Note: the PDK is modified. The flow below ran on ASAP7 with modified .lib files, in which the cells' delays, pin capacitances and power were randomly rescaled. The results are therefore not those of the original ASAP7. The other PDK files (.lef, .gds, wire RC) are unchanged.

$ cat config.mk
export PLATFORM = asap7
export DESIGN_NAME = epoch_key_lock_fsm
export DESIGN_NICKNAME = d
export VERILOG_FILES = /design/src/rtl/epoch_key_lock_fsm.sv
export SDC_FILE = /design/constraint.sdc
export NUM_CORES = 1
export LEC_CHECK = 0
export BUFFER_PORTS_ARGS = -buffer_cell BUFx2_ASAP7_75t_R
export CAP_MARGIN = 15
export CORE_MARGIN = 1
export CORE_UTILIZATION = 40
export CORNER = TC
export CTS_CLUSTER_SIZE = 12
export DETAILED_ROUTE_END_ITERATION = 8
export PLACE_DENSITY = 0.67
export SYNTH_ARGS = -nofsm -noshare
export SYNTH_HDL_FRONTEND = slang
export SYNTH_SLANG_ARGS = --single-unit
export TC_NLDM_LIB_FILES = /design/modified/asap7sc7p5t_AO_RVT_TT_nldm_211120.lib /design/modified/asap7sc7p5t_INVBUF_RVT_TT_nldm_220122.lib /design/modified/asap7sc7p5t_OA_RVT_TT_nldm_211120.lib /design/modified/asap7sc7p5t_SIMPLE_RVT_TT_nldm_211120.lib /design/modified/asap7sc7p5t_SEQ_RVT_TT_nldm_220123.lib
$ cat constraint.sdc
# times in ps, capacitances in fF
create_clock -name clk -period 1170 [get_ports clk]
set_input_delay 117 -clock clk [delete_from_list [all_inputs] [get_ports clk]]
set_output_delay 117 -clock clk [all_outputs]
set_load 1 [all_outputs]
$ cat src/rtl/epoch_key_lock_fsm.sv
// Key-locked present-state register: a correct epoch key lets the external
// FSM advance, a wrong key diverts it to a decoy state and marks tampering.
module epoch_key_lock_fsm #(
   parameter int                           KEY_W       = 16,
   parameter int                           NUM_EPOCH   = 5,
   parameter int                           EPOCH_LEN   = 13,
   parameter int                           STATE_W     = 4,
   parameter int                           RESET_STATE = 1,
   parameter logic [NUM_EPOCH*KEY_W-1:0]   KEYS        = 80'h3B9E_F418_6D02_1E7B_A5C3,
   parameter logic [NUM_EPOCH*STATE_W-1:0] DECOYS      = 20'h26743,
   parameter int                           ERR_W       = 8,
   localparam int                          EPOCH_W     = $clog2(NUM_EPOCH)
) (
   input  logic               clk,
   input  logic               rst,
   input  logic               en,
   input  logic [KEY_W-1:0]   key,
   input  logic [STATE_W-1:0] nx_state,
   output logic [STATE_W-1:0] pr_state,
   output logic [EPOCH_W-1:0] epoch,
   output logic               key_ok,
   output logic [ERR_W-1:0]   err_cnt,
   output logic               tamper
);

   localparam int                 CYC_W      = (EPOCH_LEN > 1) ? $clog2(EPOCH_LEN) : 1;
   localparam logic [CYC_W-1:0]   CYC_LAST   = CYC_W'(EPOCH_LEN - 1);
   localparam logic [EPOCH_W-1:0] EPOCH_LAST = EPOCH_W'(NUM_EPOCH - 1);
   localparam logic [ERR_W-1:0]   ERR_MAX    = '1;

   logic [KEY_W-1:0]   key_tab   [NUM_EPOCH];
   logic [STATE_W-1:0] decoy_tab [NUM_EPOCH];

   logic [CYC_W-1:0]   cyc_q, cyc_d;
   logic [EPOCH_W-1:0] epoch_q, epoch_d;
   logic [STATE_W-1:0] pr_state_q, pr_state_d;
   logic [ERR_W-1:0]   err_cnt_q, err_cnt_d;
   logic               tamper_q, tamper_d;

   for (genvar e = 0; e < NUM_EPOCH; e++) begin : g_tab
      assign key_tab[e]   = KEYS[e*KEY_W +: KEY_W];
      assign decoy_tab[e] = DECOYS[e*STATE_W +: STATE_W];
   end

   // Key and decoy lookups use the registered epoch, so the boundary edge
   // is still judged against the epoch that is ending.
   assign key_ok = (key == key_tab[epoch_q]);

   always_comb begin
      cyc_d      = cyc_q;
      epoch_d    = epoch_q;
      pr_state_d = pr_state_q;
      err_cnt_d  = err_cnt_q;
      tamper_d   = tamper_q;
      if (en) begin
         if (cyc_q == CYC_LAST) begin
            cyc_d   = '0;
            epoch_d = (epoch_q == EPOCH_LAST) ? '0 : epoch_q + 1'b1;
         end else begin
            cyc_d = cyc_q + 1'b1;
         end
         if (key_ok) begin
            pr_state_d = nx_state;
         end else begin
            pr_state_d = decoy_tab[epoch_q];
            tamper_d   = 1'b1;
            if (err_cnt_q != ERR_MAX) begin
               err_cnt_d = err_cnt_q + 1'b1;
            end
         end
      end
   end

   always_ff @(negedge clk or posedge rst) begin
      if (rst) begin
         cyc_q      <= '0;
         epoch_q    <= '0;
         pr_state_q <= STATE_W'(RESET_STATE);
         err_cnt_q  <= '0;
         tamper_q   <= 1'b0;
      end else begin
         cyc_q      <= cyc_d;
         epoch_q    <= epoch_d;
         pr_state_q <= pr_state_d;
         err_cnt_q  <= err_cnt_d;
         tamper_q   <= tamper_d;
      end
   end

   assign pr_state = pr_state_q;
   assign epoch    = epoch_q;
   assign err_cnt  = err_cnt_q;
   assign tamper   = tamper_q;

endmodule
$ cat asap7_excerpts/config.mk
# Some lines of asap7/config.mk
# The design's config.mk overrides what is set with ?=.
export DONT_USE_CELLS          = *x1p*_ASAP7* *xp*_ASAP7*
export DONT_USE_CELLS          += SDF* ICG*
export IO_PLACER_H             ?= M4
export IO_PLACER_V             ?= M5
export PLACE_DENSITY ?= 0.60
export MIN_ROUTING_LAYER       ?= M2
export MIN_CLK_ROUTING_LAYER   ?= M4
export MAX_ROUTING_LAYER       ?= M7
$ cat asap7_excerpts/tech.lef
# Some lines of asap7/lef/asap7_tech_1x_201209.lef
LAYER M1
  TYPE ROUTING ;
  DIRECTION VERTICAL ;
  PITCH 0.036 ;
  WIDTH 0.018 ;
END M1
LAYER M2
  TYPE ROUTING ;
  DIRECTION HORIZONTAL ;
  WIDTH 0.018 ;
  PITCH 0.045 0.036 ;
END M2
LAYER M3
  TYPE ROUTING ;
  DIRECTION VERTICAL ;
  PITCH 0.036 ;
  WIDTH 0.018 ;
END M3
LAYER M4
  TYPE ROUTING ;
  DIRECTION HORIZONTAL ;
  PITCH 0.048 ;
  WIDTH 0.024 ;
END M4
LAYER M5
  TYPE ROUTING ;
  DIRECTION VERTICAL ;
  PITCH 0.048 ;
  WIDTH 0.024 ;
END M5
LAYER M6
  TYPE ROUTING ;
  DIRECTION HORIZONTAL ;
  PITCH 0.064 ;
  WIDTH 0.032 ;
END M6
LAYER M7
  TYPE ROUTING ;
  DIRECTION VERTICAL ;
  PITCH 0.064 ;
  WIDTH 0.032 ;
  TYPE ROUTING ;
  DIRECTION VERTICAL ;
END M7
# Some lines of asap7/lef/asap7sc7p5t_28_R_1x_220121a.lef
SITE asap7sc7p5t
  CLASS CORE ;
  SIZE 0.054 BY 0.270 ;
END asap7sc7p5t
$ cat asap7_excerpts/setRC.tcl
# Some lines of asap7/setRC.tcl
# kohm/um and fF/um, for estimates until the routed wires are extracted.
set_layer_rc -layer M2 -resistance 4.62311E-02 -capacitance 1.84542E-01
set_layer_rc -layer M3 -resistance 3.63251E-02 -capacitance 1.53955E-01
set_layer_rc -layer M4 -resistance 2.03083E-02 -capacitance 1.89434E-01
set_layer_rc -layer M5 -resistance 1.93005E-02 -capacitance 1.71593E-01
set_layer_rc -layer M6 -resistance 1.18619E-02 -capacitance 1.76146E-01
set_layer_rc -layer M7 -resistance 1.25311E-02 -capacitance 1.47030E-01
set_wire_rc -signal -resistance 3.23151E-02 -capacitance 1.73323E-01
set_wire_rc -clock -resistance 5.13971E-02 -capacitance 1.44549E-01
$ cat asap7_excerpts/modified/cells.lib
/* modified .lib (not the original values) */
/* An excerpt, not the whole library; the values are the modified ones that the flow read. Cells:
   for some kinds of gate, the type with the most instances after synthesis (run 1). The tables are
   samples, cut to their first index points. Units and nominal conditions, the same in each file,
   are given once. Other cells, attributes and tables are omitted. */
/* /design/modified/asap7sc7p5t_AO_RVT_TT_nldm_211120.lib (modified) */
library (asap7sc7p5t_AO_RVT_TT_nldm_211120) {
  delay_model : table_lookup;
  capacitive_load_unit (1,ff);
  leakage_power_unit : "1pW";
  time_unit : "1ps";
  voltage_unit : "1V";
  input_threshold_pct_fall : 50;
  input_threshold_pct_rise : 50;
  nom_voltage : 0.7;
  output_threshold_pct_fall : 50;
  output_threshold_pct_rise : 50;
  slew_lower_threshold_pct_fall : 10;
  slew_lower_threshold_pct_rise : 10;
  slew_upper_threshold_pct_fall : 90;
  slew_upper_threshold_pct_rise : 90;
  lu_table_template (delay_template_7x7_x1) {
    variable_1 : input_net_transition;
    variable_2 : total_output_net_capacitance;
  }
  cell (AO21x1_ASAP7_75t_R) {
    area : 0.08748;
    leakage_power () {
      value : 124.973;
    }
    pin (Y) {
      direction : output;
      function : "(A1 * A2) + (B)";
      max_capacitance : 46.08;
      timing () {
        related_pin : "A1";
        timing_sense : positive_unate;
        timing_type : combinational;
        cell_rise (delay_template_7x7_x1) {
          index_1 ("5, 10, 20");
          index_2 ("0.72, 1.44, 2.88");
          values ( \
            "19.6893, 23.5539, 30.5761", \
            "20.9976, 24.8603, 31.8761", \
            "23.4008, 27.2676, 34.2976" \
          );
        }
      }
    }
    pin (A1) {
      direction : input;
      capacitance : 0.539344;
    }
    pin (A2) {
      direction : input;
      capacitance : 0.552919;
    }
    pin (B) {
      direction : input;
      capacitance : 0.553615;
    }
  }
}
/* /design/modified/asap7sc7p5t_INVBUF_RVT_TT_nldm_220122.lib (modified) */
library (asap7sc7p5t_INVBUF_RVT_TT_nldm_211120) {
  lu_table_template (delay_template_7x7_x1) {
    variable_1 : input_net_transition;
    variable_2 : total_output_net_capacitance;
  }
  power_lut_template (power_template_7x7_x1) {
    variable_1 : input_transition_time;
    variable_2 : total_output_net_capacitance;
  }
  cell (BUFx6f_ASAP7_75t_R) {
    area : 0.1458;
    leakage_power () {
      value : 204.636;
    }
    pin (Y) {
      direction : output;
      function : "A";
      max_capacitance : 184.32;
      timing () {
        related_pin : "A";
        timing_sense : positive_unate;
        timing_type : combinational;
        cell_rise (delay_template_7x7_x1) {
          index_1 ("5, 10, 20");
          index_2 ("2.88, 5.76");
          values ( \
            "22.474, 26.1789", \
            "25.1224, 28.8197", \
            "30.18, 33.8623" \
          );
        }
      }
    }
    pin (A) {
      direction : input;
      capacitance : 1.2149;
    }
  }
  cell (INVx1_ASAP7_75t_R) {
    area : 0.04374;
    leakage_power () {
      value : 44.5082;
    }
    pin (Y) {
      direction : output;
      function : "!A";
      max_capacitance : 46.08;
      timing () {
        related_pin : "A";
        timing_sense : negative_unate;
        timing_type : combinational;
        cell_rise (delay_template_7x7_x1) {
          index_1 ("5, 10");
          index_2 ("0.72, 1.44, 2.88");
          values ( \
            "11.1896, 15.9428, 25.2323", \
            "14.093, 18.8178, 28.0469" \
          );
        }
      }
      internal_power () {
        related_pin : "A";
        rise_power (power_template_7x7_x1) {
          index_1 ("5, 10");
          index_2 ("0.72, 1.44");
          values ( \
            "0.0887505, 0.0910726", \
            "0.084853, 0.0870437" \
          );
        }
      }
    }
    pin (A) {
      direction : input;
      capacitance : 0.77491;
    }
  }
}
/* /design/modified/asap7sc7p5t_OA_RVT_TT_nldm_211120.lib (modified) */
library (asap7sc7p5t_OA_RVT_TT_nldm_211120) {
  lu_table_template (delay_template_7x7_x1) {
    variable_1 : input_net_transition;
    variable_2 : total_output_net_capacitance;
  }
  cell (OA21x2_ASAP7_75t_R) {
    area : 0.10206;
    leakage_power () {
      value : 110.25;
    }
    pin (Y) {
      direction : output;
      function : "(A1 * B) + (A2 * B)";
      max_capacitance : 92.16;
      timing () {
        related_pin : "A1";
        timing_sense : positive_unate;
        timing_type : combinational;
        cell_rise (delay_template_7x7_x1) {
          index_1 ("5, 10");
          index_2 ("1.44, 2.88");
          values ( \
            "36.3904, 42.753", \
            "39.0143, 45.3725" \
          );
        }
      }
    }
    pin (A1) {
      direction : input;
      capacitance : 0.554684;
    }
    pin (A2) {
      direction : input;
      capacitance : 0.584891;
    }
    pin (B) {
      direction : input;
      capacitance : 0.572654;
    }
  }
}
/* /design/modified/asap7sc7p5t_SIMPLE_RVT_TT_nldm_211120.lib (modified) */
library (asap7sc7p5t_SIMPLE_RVT_TT_nldm_211120) {
  lu_table_template (delay_template_7x7_x1) {
    variable_1 : input_net_transition;
    variable_2 : total_output_net_capacitance;
  }
  power_lut_template (power_template_7x7_x1) {
    variable_1 : input_transition_time;
    variable_2 : total_output_net_capacitance;
  }
  cell (AND3x1_ASAP7_75t_R) {
    area : 0.08748;
    leakage_power () {
      value : 65.494;
    }
    pin (Y) {
      direction : output;
      function : "(A * B * C)";
      max_capacitance : 46.08;
      timing () {
        related_pin : "A";
        timing_sense : positive_unate;
        timing_type : combinational;
        cell_rise (delay_template_7x7_x1) {
          index_1 ("5, 10, 20");
          index_2 ("0.72, 1.44");
          values ( \
            "25.4077, 29.7953", \
            "26.9108, 31.3533", \
            "30.2355, 34.5503" \
          );
        }
      }
      internal_power () {
        related_pin : "C";
        rise_power (power_template_7x7_x1) {
          index_1 ("5, 10, 20");
          index_2 ("0.72, 1.44");
          values ( \
            "0.0605744, 0.0632167", \
            "0.0585824, 0.0611037", \
            "0.0556458, 0.0579334" \
          );
        }
      }
    }
    pin (A) {
      direction : input;
      capacitance : 0.501292;
    }
    pin (B) {
      direction : input;
      capacitance : 0.470063;
    }
    pin (C) {
      direction : input;
      capacitance : 0.469446;
    }
  }
  cell (NAND2x1_ASAP7_75t_R) {
    area : 0.08748;
    leakage_power () {
      value : 53.8289;
    }
    pin (Y) {
      direction : output;
      function : "(!A) + (!B)";
      max_capacitance : 46.08;
      timing () {
        related_pin : "A";
        timing_sense : negative_unate;
        timing_type : combinational;
        cell_rise (delay_template_7x7_x1) {
          index_1 ("5, 10");
          index_2 ("0.72, 1.44");
          values ( \
            "19.8203, 25.4819", \
            "23.0967, 28.9441" \
          );
        }
      }
    }
    pin (A) {
      direction : input;
      capacitance : 1.22783;
    }
    pin (B) {
      direction : input;
      capacitance : 1.22801;
    }
  }
  cell (NOR2x1_ASAP7_75t_R) {
    area : 0.08748;
    leakage_power () {
      value : 74.6771;
    }
    pin (Y) {
      direction : output;
      function : "(!A * !B)";
      max_capacitance : 46.08;
      timing () {
        related_pin : "A";
        timing_sense : negative_unate;
        timing_type : combinational;
        cell_rise (delay_template_7x7_x1) {
          index_1 ("5, 10");
          index_2 ("0.72, 1.44, 2.88");
          values ( \
            "13.5794, 17.6844, 25.7713", \
            "15.7793, 19.9168, 28.0457" \
          );
        }
      }
    }
    pin (A) {
      direction : input;
      capacitance : 0.981333;
    }
    pin (B) {
      direction : input;
      capacitance : 0.996836;
    }
  }
  cell (OR3x1_ASAP7_75t_R) {
    area : 0.08748;
    leakage_power () {
      value : 93.8472;
    }
    pin (Y) {
      direction : output;
      function : "(A) + (B) + (C)";
      max_capacitance : 46.08;
      timing () {
        related_pin : "A";
        timing_sense : positive_unate;
        timing_type : combinational;
        cell_rise (delay_template_7x7_x1) {
          index_1 ("5, 10");
          index_2 ("0.72, 1.44");
          values ( \
            "19.824, 24.3838", \
            "22.3208, 26.872" \
          );
        }
      }
    }
    pin (A) {
      direction : input;
      capacitance : 0.745301;
    }
    pin (B) {
      direction : input;
      capacitance : 0.696858;
    }
    pin (C) {
      direction : input;
      capacitance : 0.697218;
    }
  }
  cell (TIEHIx1_ASAP7_75t_R) {
    area : 0.04374;
    leakage_power () {
      value : 0.561173;
    }
    pin (H) {
      direction : output;
      function : "1";
    }
  }
  cell (XNOR2x1_ASAP7_75t_R) {
    area : 0.17496;
    leakage_power () {
      value : 183.555;
    }
    pin (Y) {
      direction : output;
      function : "(A * B) + (!A * !B)";
      max_capacitance : 46.08;
      timing () {
        related_pin : "A";
        timing_sense : positive_unate;
        timing_type : combinational;
        when : "B";
        cell_rise (delay_template_7x7_x1) {
          index_1 ("5, 10");
          index_2 ("0.72, 1.44, 2.88");
          values ( \
            "26.3032, 29.2684, 33.9999", \
            "28.2621, 31.0969, 35.9371" \
          );
        }
      }
    }
    pin (A) {
      direction : input;
      capacitance : 1.398;
    }
    pin (B) {
      direction : input;
      capacitance : 1.39504;
    }
  }
}
/* /design/modified/asap7sc7p5t_SEQ_RVT_TT_nldm_220123.lib (modified) */
library (asap7sc7p5t_SEQ_RVT_TT_nldm_220123) {
  lu_table_template (delay_template_7x7) {
    variable_1 : input_net_transition;
    variable_2 : total_output_net_capacitance;
  }
  power_lut_template (passive_power_template_7x1) {
    variable_1 : input_transition_time;
  }
  cell (DFFASRHQNx1_ASAP7_75t_R) {
    area : 0.37908;
    leakage_power () {
      value : 196.217;
    }
    pin (QN) {
      direction : output;
      function : "IQN";
      max_capacitance : 46.08;
      timing () {
        related_pin : "CLK";
        timing_sense : non_unate;
        timing_type : rising_edge;
        cell_rise (delay_template_7x7) {
          index_1 ("5, 10");
          index_2 ("0.72, 1.44");
          values ( \
            "94.8791, 104.474", \
            "98.0698, 107.662" \
          );
        }
      }
    }
    pin (CLK) {
      direction : input;
      capacitance : 0.495302;
      internal_power () {
        when : "(!D * !RESETN * !SETN * !QN)";
        rise_power (passive_power_template_7x1) {
          index_1 ("5, 10, 20");
          values ( \
            "0.232302, 0.229774, 0.225528" \
          );
        }
      }
    }
    pin (D) {
      direction : input;
      capacitance : 0.600997;
    }
    pin (RESETN) {
      direction : input;
      capacitance : 0.791575;
    }
    pin (SETN) {
      direction : input;
      capacitance : 1.15501;
    }
    ff (IQN,IQNN) {
      clear : "!SETN";
      clocked_on : "CLK";
      next_state : "!D";
      preset : "!RESETN";
    }
  }
}
Results with the modified .lib:
* Cells and area after synthesis (run 1), for the excerpt's cell types
** Instances and area
- INVx1 :: count 33, area 1.443 sq um
- DFFASRHQNx1 :: count 20, area 7.582 sq um
- AND3x1 :: count 11, area 0.962 sq um
- AO21x1 :: count 10, area 0.875 sq um
- OR3x1 :: count 10, area 0.875 sq um
- NAND2x1 :: count 6, area 0.525 sq um
- NOR2x1 :: count 6, area 0.525 sq um
- XNOR2x1 :: count 5, area 0.875 sq um
- OA21x2 :: count 5, area 0.510 sq um
- BUFx6f :: count 3, area 0.437 sq um
- TIEHIx1 :: count 1, area 0.044 sq um
- other types (27) :: count 50, area 6.546 sq um
- total :: count 160, area 21.199 sq um

Results with the modified .lib:
==> results.rst, run 1 <==
.. list-table::
   :header-rows: 1

   * - Metric
     - Value
   * - Minimum hold slack
     - 111.6 ps
   * - Worst-Skew Late Latency
     - 116 ps
   * - Routed vias
     - 1715
   * - Max_slew headroom
     - 57.06%
   * - Post-layout util
     - 54.45%
   * - Number of instances in the synthesized netlist
     - 160
   * - Antenna diodes
     - 0
   * - Failing checks
     - negative setup slack
   * - Sequential Power Share
     - 35.5%
   * - Number of buffers created by CTS
     - 3
   * - Worst Setup Path Type
     - register to output pin
   * - Clk network pwr share
     - 17.5%
   * - Worst min path class
     - register to register
   * - Fraction of power spent switching nets
     - 49.62%
   * - DRC violation count after routing
     - 0
   * - Count of TritonRoute iterations in the first routing pass
     - 4
   * - Run status
     - finished with violations
   * - Height of the chip
     - 9.279 um
   * - Number of hold buffers added after cts
     - 0
   * - Library cell used as clock root buffer
     - BUFx2_ASAP7_75t_R
   * - Most area-consuming cells after synthesis
     - DFFASRHQNx1_ASAP7_75t_R, INVx1_ASAP7_75t_R, AND3x1_ASAP7_75t_R
   * - Worst flop-to-flop path startpoint
     - epoch[0]
   * - Count of endpoints failing setup in the final report
     - 1
   * - Total of flip-flops plus latches after synthesis
     - 20
   * - Overall overflow remaining after global route
     - 0
   * - Fraction of final layout cells with drive strength greater than 1
     - 36.18%
   * - PnR Total Power
     - 0.1072 mW
   * - Synthesized area
     - 21.20 um^2
   * - Number of H-tree levels
     - 1
   * - Count of buffers from port buffering
     - 39
   * - Final hold violations
     - 0
   * - Place WS
     - 11.22 ps
   * - Distinct cell type count of the synthesized netlist
     - 38
   * - Post-layout instance count excluding filler cells
     - 298
   * - Total Die Area
     - 86.10 um^2
   * - Highest net fanout along the worst path
     - 3
   * - Post-CTS clock slew at the launch and capture registers of the worst setup and hold paths
     - 32 ps
   * - Clock skew after layout
     - 15.98 ps
   * - Static leakage power
     - 13.47 nW
   * - Sequential area share after synthesis
     - 35.76%
   * - Number of placement rows
     - 26
   * - Critical path required time
     - 1053 ps
   * - Max-cap violations
     - 0
   * - GRT Util Overall
     - 6.409%
   * - Worst setup EP type
     - output pin
   * - Arrival time of data at the critical path endpoint
     - 1143 ps
   * - Net total in the final layout
     - 270
   * - Antenna viol nets, final
     - 0
   * - Detailed-route wire length per cell
     - 1.493 um
   * - GPL Wtd Cong
     - 0.5570
   * - RSZ-0062 raised after global routing
     - true
   * - Placeable core area
     - 50.80 um^2
   * - Number of slew-limit violations in the final report
     - 0
   * - Nature of the critical path startpoint
     - register
   * - Global-route wire length before repair
     - 727 um
   * - Die X-Extent
     - 9.279 um
   * - Setup crit start
     - epoch[0]
   * - Mean instance size in the synthesized netlist
     - 0.1325 um^2
   * - Yosys top cell area share
     - 35.76%
   * - Combinational Power Share
     - 47.0%
   * - Starting DRC count in detailed routing
     - 38
   * - Largest net degree at the start of global routing
     - 21
   * - TritonCTS clock tree
     - done
   * - Total power per unit cell area
     - 3874 mW/mm^2
   * - Area growth from synthesis to final layout
     - 30.47%
   * - Maximum root-to-sink buffer count
     - 2
   * - Boundary Pins
     - 40
   * - Yosys top cell by area
     - DFFASRHQNx1_ASAP7_75t_R
   * - Number of cells in the design after placement
     - 271
   * - Critical hold path startpoint
     - err_cnt[6]
   * - IR drop worst, VDD
     - 761.7 uV
   * - FILL cells
     - 319
   * - YS warnings
     - 1
   * - Number of global-route vias before repair
     - 1647
   * - Number of sinks driven by the clock tree
     - 20
   * - Effective utilization at floorplan
     - 41.73%
   * - Detail-routed via count per cell
     - 5.755
   * - Internal Power
     - 0.05397 mW
   * - Final WL
     - 445 um
   * - Slew at the pin with the worst max-slew slack
     - 137.4 ps
   * - Switch Pwr
     - 0.05317 mW
   * - Half-perimeter wire length after detailed placement
     - 333.8 um
   * - Min setup slack post-route
     - -90.14 ps
[cell type report]
class                      count  area, um^2  area share [%]
multi-input combinational     97       10.94           39.54
sequential                    20       7.582           27.41
timing repair buffer          50       3.878           14.02
inverter                      35       1.691           6.115
tap                           52       1.516           5.482
clock inverter                21      0.9623           3.479
tie                           20      0.8748           3.163
clock buffer                   3      0.2187          0.7907
[placed cells by master (no fill, tap or decap), types with 3 or more instances in the layout]
cell type                count
NAND2x1_ASAP7_75t_R          6
OA21x2_ASAP7_75t_R           5
OR3x1_ASAP7_75t_R           10
AND3x1_ASAP7_75t_R          11
AO21x1_ASAP7_75t_R          10
BUFx3_ASAP7_75t_R           11
OA22x2_ASAP7_75t_R           4
OA211x2_ASAP7_75t_R          4
AND5x1_ASAP7_75t_R           3
AND2x2_ASAP7_75t_R           3
XNOR2x1_ASAP7_75t_R          5
OR4x2_ASAP7_75t_R            3
BUFx2_ASAP7_75t_R           41
NOR2x1_ASAP7_75t_R           6
INVx1_ASAP7_75t_R           52
XNOR2x2_ASAP7_75t_R          3
TIEHIx1_ASAP7_75t_R         20
AND4x2_ASAP7_75t_R           4
DFFASRHQNx1_ASAP7_75t_R     20
[stage by stage]
| step | setup TNS [ps] | area (um^2) |
|---|---|---|
| 6_report | -90.14 | 27.66 |
| 5_1_grt | -114.5 | 27.66 |
| 3_3_place_gp | 0 | 26.10 |
| 2_1_floorplan | 0 | 22.03 |
| 4_1_cts | -92.00 | 27.57 |
| 3_5_place_dp | 0 | 26.10 |
[path summary, 6_finish.rpt]
kind,to,slack (ps),depth (start not counted)
hold reg to reg,err_cnt[6],112,1
setup / recovery,key_ok,-90,6
min in group asynchronous,cyc_q[2],589,2
hold / removal,err_cnt[6],112,1
setup reg to reg,pr_state[2],584,8
max in group asynchronous,pr_state[2],438,3
[power groups by stage]
stage	registers (mW)	logic, mW	clock network, mW
floorplan	0.0381	0.0395	0.00430
global placement	0.0392	0.0479	0.00430
detailed placement	0.0393	0.0480	0.00430
CTS	0.0380	0.0505	0.0190
global route	0.0387	0.0532	0.0212
finish	0.0380	0.0503	0.0188
[registers in the layout, indices dropped and copies added (netlist names)]
name,flops
cyc_q,4
tamper,1
err_cnt,8
epoch,3
pr_state,4
[worst max-delay path: stages (launching register included)]
cell and delay, ps:
DFFASRHQNx1_ASAP7_75t_R 144, BUFx3_ASAP7_75t_R 56, OA22x2_ASAP7_75t_R 47, OA211x2_ASAP7_75t_R 67, NAND3x2_ASAP7_75t_R 60, NOR3x2_ASAP7_75t_R 30, BUFx3_ASAP7_75t_R 40
[synth_stat cells]
cell type / instances
AND2x2_ASAP7_75t_R: 3
AND3x1_ASAP7_75t_R: 11
AND4x1_ASAP7_75t_R: 1
AND4x2_ASAP7_75t_R: 4
AND5x1_ASAP7_75t_R: 3
AO21x1_ASAP7_75t_R: 10
AO221x2_ASAP7_75t_R: 1
AO22x1_ASAP7_75t_R: 1
AO32x1_ASAP7_75t_R: 1
AOI211x1_ASAP7_75t_R: 2
AOI21x1_ASAP7_75t_R: 2
AOI22x1_ASAP7_75t_R: 1
BUFx12f_ASAP7_75t_R: 1
BUFx3_ASAP7_75t_R: 1
BUFx5_ASAP7_75t_R: 1
BUFx6f_ASAP7_75t_R: 3
DFFASRHQNx1_ASAP7_75t_R: 20
INVx1_ASAP7_75t_R: 33
INVx2_ASAP7_75t_R: 1
INVx4_ASAP7_75t_R: 1
INVx8_ASAP7_75t_R: 1
NAND2x1_ASAP7_75t_R: 6
NAND3x2_ASAP7_75t_R: 1
NOR2x1_ASAP7_75t_R: 6
NOR3x2_ASAP7_75t_R: 1
OA211x2_ASAP7_75t_R: 4
OA21x2_ASAP7_75t_R: 5
OA22x2_ASAP7_75t_R: 4
OAI21x1_ASAP7_75t_R: 2
OAI22x1_ASAP7_75t_R: 2
OR2x2_ASAP7_75t_R: 2
OR3x1_ASAP7_75t_R: 10
OR3x2_ASAP7_75t_R: 1
OR4x1_ASAP7_75t_R: 2
OR4x2_ASAP7_75t_R: 3
TIEHIx1_ASAP7_75t_R: 1
XNOR2x1_ASAP7_75t_R: 5
XNOR2x2_ASAP7_75t_R: 3
[per-layer routing]
metal / wire [um] / GRT usage, % / vias to the layer above
M7: 0 / 0 / -
M6: 0 / 0 / 0
M5: 11 / 1.923 / 0
M4: 48 / 2.833 / 21
M3: 205 / 11.91 / 116
M2: 179 / 14.73 / 894
M1: - / - / 684
[cells by family (layout without fill, tap and decap cells)]
group | count (synthesis) | count (layout) | synth area share, %
AOI/OAI and AO/OA | 35 | 35 | 19.33
xor gates and xnor gates | 8 | 8 | 6.396
buffers and inverters | 42 | 109 | 12.45
DFF | 20 | 20 | 35.76
other | 1 | 20 | 0.2063
and+or+nand+nor | 54 | 54 | 25.86
[timing repair]
action                                  in CTS  in global routing
setup buffers                                3                  1
gates resized for setup                      2                  0
endpoints found under the setup margin       1                  1
pin swaps                                    4                  2
endpoints found under the hold margin        0                  0
No activity file was read; power rests on OpenSTA's default activity.
==> run 2: changes to the inputs <==
--- a/config.mk
+++ b/config.mk
@@ -6,13 +6,14 @@
 export NUM_CORES = 1
 export LEC_CHECK = 0
 export BUFFER_PORTS_ARGS = -buffer_cell BUFx2_ASAP7_75t_R
-export CAP_MARGIN = 15
 export CORE_MARGIN = 1
 export CORE_UTILIZATION = 40
 export CORNER = TC
 export CTS_CLUSTER_SIZE = 12
 export DETAILED_ROUTE_END_ITERATION = 8
+export HOLD_SLACK_MARGIN = 5.0
 export PLACE_DENSITY = 0.67
+export RECOVER_POWER = 25
 export SYNTH_ARGS = -nofsm -noshare
 export SYNTH_HDL_FRONTEND = slang
 export SYNTH_SLANG_ARGS = --single-unit
Results with the modified .lib:
==> run 2 against run 1 <==
Hold slack stayed put. Critical path depth stayed put. Die area unchanged. Sequential cell count unchanged. Final cell count unchanged. The flow still finishes with violations (negative setup slack). Sequential power hardly changed. Global-route usage stayed put. Register-to-register slack hardly changed. Final area about the same. Non-clock buffer count unchanged. Utilization about the same. Wire length unchanged.
==> results.rst, run 2 (same netlist as run 1, synthesis figures left out) <==
.. list-table::
   :header-rows: 1

   * - Metric
     - Value
   * - Run status
     - finished with violations
   * - Failing checks
     - negative setup slack
   * - Number of buffers created by CTS
     - 3 (unchanged)
   * - TritonCTS clock tree
     - done
   * - Worst Setup Path Type
     - register to output pin
   * - M2 layer wirelength in the final routing
     - 179 um (unchanged)
   * - Library cell used as clock root buffer
     - BUFx2_ASAP7_75t_R
   * - Die X-Extent
     - 9.279 um (unchanged)
   * - Worst setup EP type
     - output pin
   * - Antenna diodes
     - 0 (unchanged)
   * - Total power per unit cell area
     - 3876 mW/mm^2 (about the same)
   * - Nature of the critical path startpoint
     - register
   * - Critical path required time
     - 1053 ps (about the same)
   * - Most common cell after layout, fill and taps aside
     - INVx1_ASAP7_75t_R
   * - Routed wire length on M4
     - 48 um (unchanged)
   * - Starting DRC count in detailed routing
     - 38 (unchanged)
   * - Count of buffers from port buffering
     - 39 (unchanged)
   * - Detailed-route wire length per cell
     - 1.493 um (unchanged)
   * - Placeable core area
     - 50.80 um^2 (unchanged)
   * - Post-CTS clock slew at the launch and capture registers of the worst setup and hold paths
     - 32 ps (about the same)
   * - Area growth from synthesis to final layout
     - 30.40% (about the same)
   * - Boundary Pins
     - 40 (unchanged)
   * - Number of placement rows
     - 26 (unchanged)
   * - Routed vias
     - 1715 (unchanged)
   * - Total Die Area
     - 86.10 um^2 (unchanged)
   * - Area after DPL
     - 26.10 um^2 (unchanged)
   * - Height of the chip
     - 9.279 um (unchanged)
   * - Static leakage power
     - 13.45 nW (-0.13%)
   * - DRC violation count after routing
     - 0 (unchanged)
   * - Number of global-route vias before repair
     - 1647 (unchanged)
   * - Place WS
     - 11.22 ps (unchanged)
   * - Worst-Skew Late Latency
     - 116 ps (about the same)
   * - GRT Util Overall
     - 6.409% (unchanged)
   * - Max_slew headroom
     - 57.51% (+0.45 points)
   * - Largest net degree at the start of global routing
     - 21 (unchanged)
   * - GPL Wtd Cong
     - 0.5570 (unchanged)
   * - Count of endpoints failing setup in the final report
     - 1 (unchanged)
   * - Number of slew-limit violations in the final report
     - 0 (unchanged)
   * - Maximum root-to-sink buffer count
     - 2 (unchanged)
   * - Overall overflow remaining after global route
     - 0 (unchanged)
   * - Count of TritonRoute iterations in the first routing pass
     - 4 (unchanged)
   * - Final hold violations
     - 0 (unchanged)
   * - Total M3 wirelength after detailed routing
     - 205 um (unchanged)
   * - Final std cell area, no fill
     - 27.64 um^2 (about the same)
   * - RSZ-0062 raised after global routing
     - true
   * - IR drop worst, VDD
     - 761.6 uV (about the same)
   * - Effective utilization at floorplan
     - 41.73% (unchanged)
   * - Arrival time of data at the critical path endpoint
     - 1143 ps (about the same)
   * - FILL cells
     - 317 (-0.63%)
   * - Highest net fanout along the worst path
     - 3 (unchanged)
   * - Final WL
     - 445 um (unchanged)
   * - Slew at the pin with the worst max-slew slack
     - 136.0 ps (-1.437 ps)
   * - Max-cap violations
     - 0 (unchanged)
   * - Detail-routed via count per cell
     - 5.755 (unchanged)
   * - Flip-flop count of the largest register after layout
     - 8 (unchanged)
   * - Worst min path class
     - register to register
   * - Number of H-tree levels
     - 1 (unchanged)
   * - Top library cells by usage in the layout, fill and taps aside
     - INVx1_ASAP7_75t_R, BUFx2_ASAP7_75t_R, DFFASRHQNx1_ASAP7_75t_R, TIEHIx1_ASAP7_75t_R, AND3x1_ASAP7_75t_R
   * - Global-route wire length before repair
     - 727 um (unchanged)
   * - Half-perimeter wire length after detailed placement
     - 333.8 um (unchanged)
   * - Clock skew after layout
     - 15.98 ps (unchanged)
   * - Antenna viol nets, final
     - 0 (unchanged)
   * - Net total in the final layout
     - 270 (unchanged)
   * - Min setup slack post-route
     - -90.14 ps (unchanged)
   * - Fraction of final layout cells with drive strength greater than 1
     - 36.18% (unchanged)
   * - Number of sinks driven by the clock tree
     - 20 (unchanged)
## run 2: cell count changes in the layout (fill, tap and decap cells not counted)
cell	delta
BUFx3_ASAP7_75t_R	-1
BUFx2_ASAP7_75t_R	+1
## run 2: layout make-up
type / instances / area (um^2) / area share (%)
Clock buffer: 3 / 0.2187 / 0.7911
Clock inverter: 21 / 0.9623 / 3.481
Inverter: 35 / 1.691 / 6.118
Multi-Input combinational cell: 97 / 10.94 / 39.56
Sequential cell: 20 / 7.582 / 27.43
Tap cell: 52 / 1.516 / 5.485
Tie cell: 20 / 0.8748 / 3.165
Timing Repair Buffer: 50 / 3.864 / 13.98
## run 2: power breakdown
| group | internal [mW] | switching (mW) |
|---|---|---|
| clock network | 0.00450 | 0.0143 |
| registers | 0.0275 | 0.0105 |
| logic | 0.0219 | 0.0284 |
| total | 0.0540 | 0.0532 |
## run 2: per-stage QoR
step / hold slack [ps] / setup TNS, ps / power [mW] / utilization (%) / cells
after floorplan: 107.6 / 0 / 0.08186 / - / 179
after global placement: 112.6 / 0 / 0.09139 / 51.38 / 271
after detailed placement: 114.3 / 0 / 0.09158 / 51.38 / 271
after CTS: 111.9 / -92.00 / 0.1075 / 54.28 / 297
after global routing: 114.8 / -114.5 / 0.1130 / 54.42 / 298
final: 111.6 / -90.14 / 0.1071 / 54.42 / 298
## run 2: per-layer routing
metal | vias up | share of wire, % | global-route usage (%)
M7 | - | 0 | 0
M6 | 0 | 0 | 0
M5 | 0 | 2.5 | 1.923
M4 | 21 | 11 | 2.833
M3 | 116 | 46 | 11.91
M2 | 894 | 40 | 14.73
M1 | 684 | - | -
## run 2: final timing paths
| path | slack (ps) | depth (start not counted) | from | to |
|---|---|---|---|---|
| worst min register to register | 112 | 1 | err_cnt[6] | err_cnt[6] |
| worst min-delay path | 112 | 1 | err_cnt[6] | err_cnt[6] |
| worst max register to register | 584 | 8 | epoch[0] | pr_state[2] |
| min in group asynchronous | 589 | 2 | rst | cyc_q[2] |
| worst max-delay path | -90 | 6 | epoch[0] | key_ok |
| max in group asynchronous | 426 | 3 | rst | pr_state[2] |
## run 2: repair_timing
item | CTS | global route
pin swaps | 4 | 2
setup buffers | 3 | 1
hold buffers | 0 | 0
resized for setup | 2 | 0
setup endpoints to repair | 1 | 1
## run 2: worst max-delay path, stage by stage, from the launching register on
cell and delay, ps:
DFFASRHQNx1_ASAP7_75t_R 144, BUFx3_ASAP7_75t_R 56, OA22x2_ASAP7_75t_R 47, OA211x2_ASAP7_75t_R 67, NAND3x2_ASAP7_75t_R 60, NOR3x2_ASAP7_75t_R 30
BUFx3_ASAP7_75t_R 40
==> run 3: changes to the inputs <==
==> constraint.sdc (replaced) <==
# times in ps, capacitances in fF
create_clock -name clk -period 1569 [get_ports clk]
set_input_delay 156.9 -clock clk [delete_from_list [all_inputs] [get_ports clk]]
set_output_delay 156.9 -clock clk [all_outputs]
set_load 1 [all_outputs]
Results with the modified .lib:
==> run 3 against run 2 <==
The flow now finishes without violations. Sequential cell count is the same. Final area is 1.7% lower. First-iteration DRC count is 37% higher. Non-clock buffer count is 5 lower. Utilization is 0.95 points lower. Sequential power is 26% lower. Combinational power decreased by 26%. Via count fell by 0.12%. Final cell count fell by 1.7%. Clock power shrank 28%. Critical path type unchanged. Critical endpoint unchanged.
==> results.rst, run 3 (same netlist as run 1, synthesis figures left out) <==
.. list-table::
   :header-rows: 1

   * - Metric
     - Value
   * - Run status
     - completed
   * - Clock skew after layout
     - 14.73 ps (-1.244 ps)
   * - Placeable core area
     - 50.80 um^2 (unchanged)
   * - Worst flop-to-flop path startpoint
     - epoch[2]
   * - Slack of the worst reg-to-reg path
     - 960 ps (+377 ps)
   * - Worst min path class
     - register to register
   * - Min setup slack post-route
     - 29.17 ps (+119.3 ps)
   * - Sequential cell area in the final layout
     - 7.582 um^2 (unchanged)
   * - Antenna diodes
     - 0 (unchanged)
   * - Worst-Skew Late Latency
     - 114 ps (-2 ps)
   * - Antenna viol nets, final
     - 0 (unchanged)
   * - Max_slew headroom
     - 54.62% (-2.9 points)
   * - Static leakage power
     - 12.98 nW (-3.5%)
   * - Most common cell after layout, fill and taps aside
     - INVx1_ASAP7_75t_R
   * - Maximum root-to-sink buffer count
     - 2 (unchanged)
   * - IR drop worst, VDD
     - 660.7 uV (-13%)
   * - Count of buffers from port buffering
     - 39 (unchanged)
   * - Total Die Area
     - 86.10 um^2 (unchanged)
   * - Detail-routed via count per cell
     - 5.846 (+1.6%)
   * - Starting DRC count in detailed routing
     - 52 (+37%)
   * - Final hold violations
     - 0 (unchanged)
   * - TritonCTS clock tree
     - done
   * - Effective utilization at floorplan
     - 41.73% (unchanged)
   * - Number of placement rows
     - 26 (unchanged)
   * - Overall overflow remaining after global route
     - 0 (unchanged)
   * - Library cell used as clock root buffer
     - BUFx2_ASAP7_75t_R
   * - Number of slew-limit violations in the final report
     - 0 (unchanged)
   * - Count of TritonRoute iterations in the first routing pass
     - 3 (-1)
   * - Area occupied by multi-input gates
     - 10.94 um^2 (unchanged)
   * - FILL cells
     - 299 (-5.7%)
   * - Highest net fanout along the worst path
     - 7 (+4)
   * - Number of gates resized after cts
     - 0 (-2)
   * - Largest net degree at the start of global routing
     - 21 (unchanged)
   * - Number of H-tree levels
     - 1 (unchanged)
   * - Setup crit start
     - epoch[0]
   * - Postcts setup bufs
     - 0 (-3)
   * - Nature of the critical path startpoint
     - register
   * - Post-layout instance count excluding filler cells
     - 293 (-1.7%)
   * - Minimum hold slack
     - 111.4 ps (-0.1200 ps)
   * - Number of sinks driven by the clock tree
     - 20 (unchanged)
   * - Max-cap violations
     - 0 (unchanged)
   * - Half-perimeter wire length after detailed placement
     - 316.7 um (-5.1%)
   * - Die X-Extent
     - 9.279 um (unchanged)
   * - Final WL
     - 435 um (-2.2%)
   * - Slew at the pin with the worst max-slew slack
     - 145.2 ps (+9.253 ps)
   * - Number of hold buffers added after cts
     - 0 (unchanged)
   * - Number of cells in the design after placement
     - 268 (-1.1%)
   * - Arrival time of data at the critical path endpoint
     - 1383 ps (+240 ps)
   * - Worst setup EP type
     - output pin
   * - Global-route wire length before repair
     - 702 um (-3.4%)
   * - Detailed-route wire length per cell
     - 1.485 um (-0.58%)
   * - GRT Util Overall
     - 6.116% (-0.29 points)
   * - Boundary Pins
     - 40 (unchanged)
   * - Critical hold path startpoint
     - err_cnt[6]
   * - Flip-flop count of the largest register after layout
     - 8 (unchanged)
   * - Height of the chip
     - 9.279 um (unchanged)
   * - Total power per unit cell area
     - 2903 mW/mm^2 (-25%)
   * - Top library cells by usage in the layout, fill and taps aside
     - INVx1_ASAP7_75t_R, BUFx2_ASAP7_75t_R, DFFASRHQNx1_ASAP7_75t_R, TIEHIx1_ASAP7_75t_R, AND3x1_ASAP7_75t_R
   * - Worst Setup Path Type
     - register to output pin
   * - Area growth from synthesis to final layout
     - 28.13%
   * - RSZ-0062 raised after global routing
     - false
   * - Number of global-route vias before repair
     - 1584 (-3.8%)
   * - Count of endpoints failing setup in the final report
     - 0 (-1)
   * - GPL Wtd Cong
     - 0.5238 (-6.0%)
   * - Routed vias
     - 1713 (-0.12%)
   * - Critical path required time
     - 1412 ps (+359 ps)
   * - Post-CTS clock slew at the launch and capture registers of the worst setup and hold paths
     - 34 ps (+2 ps)
   * - Fraction of final layout cells with drive strength greater than 1
     - 34.85% (-1.3 points)
   * - Fin Setup TNS
     - 0 ps (+90.14 ps)
   * - Number of buffers created by CTS
     - 3 (unchanged)
   * - Place WS
     - 140.3 ps (+129.1 ps)
   * - Net total in the final layout
     - 265 (-1.9%)
   * - DRC violation count after routing
     - 0 (unchanged)
-- run 3: cell types whose count changed in the layout (fill, tap and decap cells not counted), sizes merged --
cell	change
BUF	-5
-- run 3: routing by layer --
layer / GRT usage, % / routed length (um)
M7: 0 / 0
M2: 14.63 / 187
M6: 0 / 0
M4: 2.550 / 41
M5: 2.318 / 15
M3: 10.64 / 191
-- run 3: stage by stage --
step                      power, mW  utilization, %  area (um^2)
after floorplan             0.06104               -        22.03
after global placement      0.06772           50.86        25.84
after detailed placement    0.06800           50.86        25.84
after CTS                   0.07833           53.04        26.94
after global routing        0.08288           53.47        27.16
final                       0.07886           53.47        27.16
-- run 3: critical path, cell delays in order, from the launching register on --
cell and delay, ps:
DFFASRHQNx1_ASAP7_75t_R 124, BUFx3_ASAP7_75t_R 67, OA22x2_ASAP7_75t_R 64, OA211x2_ASAP7_75t_R 67
NAND3x2_ASAP7_75t_R 62, NOR3x2_ASAP7_75t_R 52, BUFx2_ASAP7_75t_R 50
-- run 3: where the power goes --
part           leakage, nW  switching, mW  total [mW]  internal, mW
logic                 9.91         0.0213      0.0373        0.0160
registers             2.48        0.00750      0.0280        0.0205
clock network        0.592         0.0103      0.0135       0.00319
-- run 3: cell type report --
class                           instances  share of cell area [%]
Sequential cell                        20                   27.91
Multi-Input combinational cell         97                   40.26
Clock buffer                            3                  0.8052
Tap cell                               52                   5.582
Inverter                               35                   6.227
Clock inverter                         21                   3.435
Timing Repair Buffer                   45                   12.56
Tie cell                               20                   3.221
-- run 3: path summary, 6_finish.rpt --
path | cells after the start | endpoint
worst max-delay path | 6 | key_ok
worst min-delay path | 1 | err_cnt[6]
worst max register to register | 8 | pr_state[2]
worst min register to register | 1 | err_cnt[6]
max in group asynchronous | 3 | pr_state[0]
min in group asynchronous | 3 | err_cnt[6]
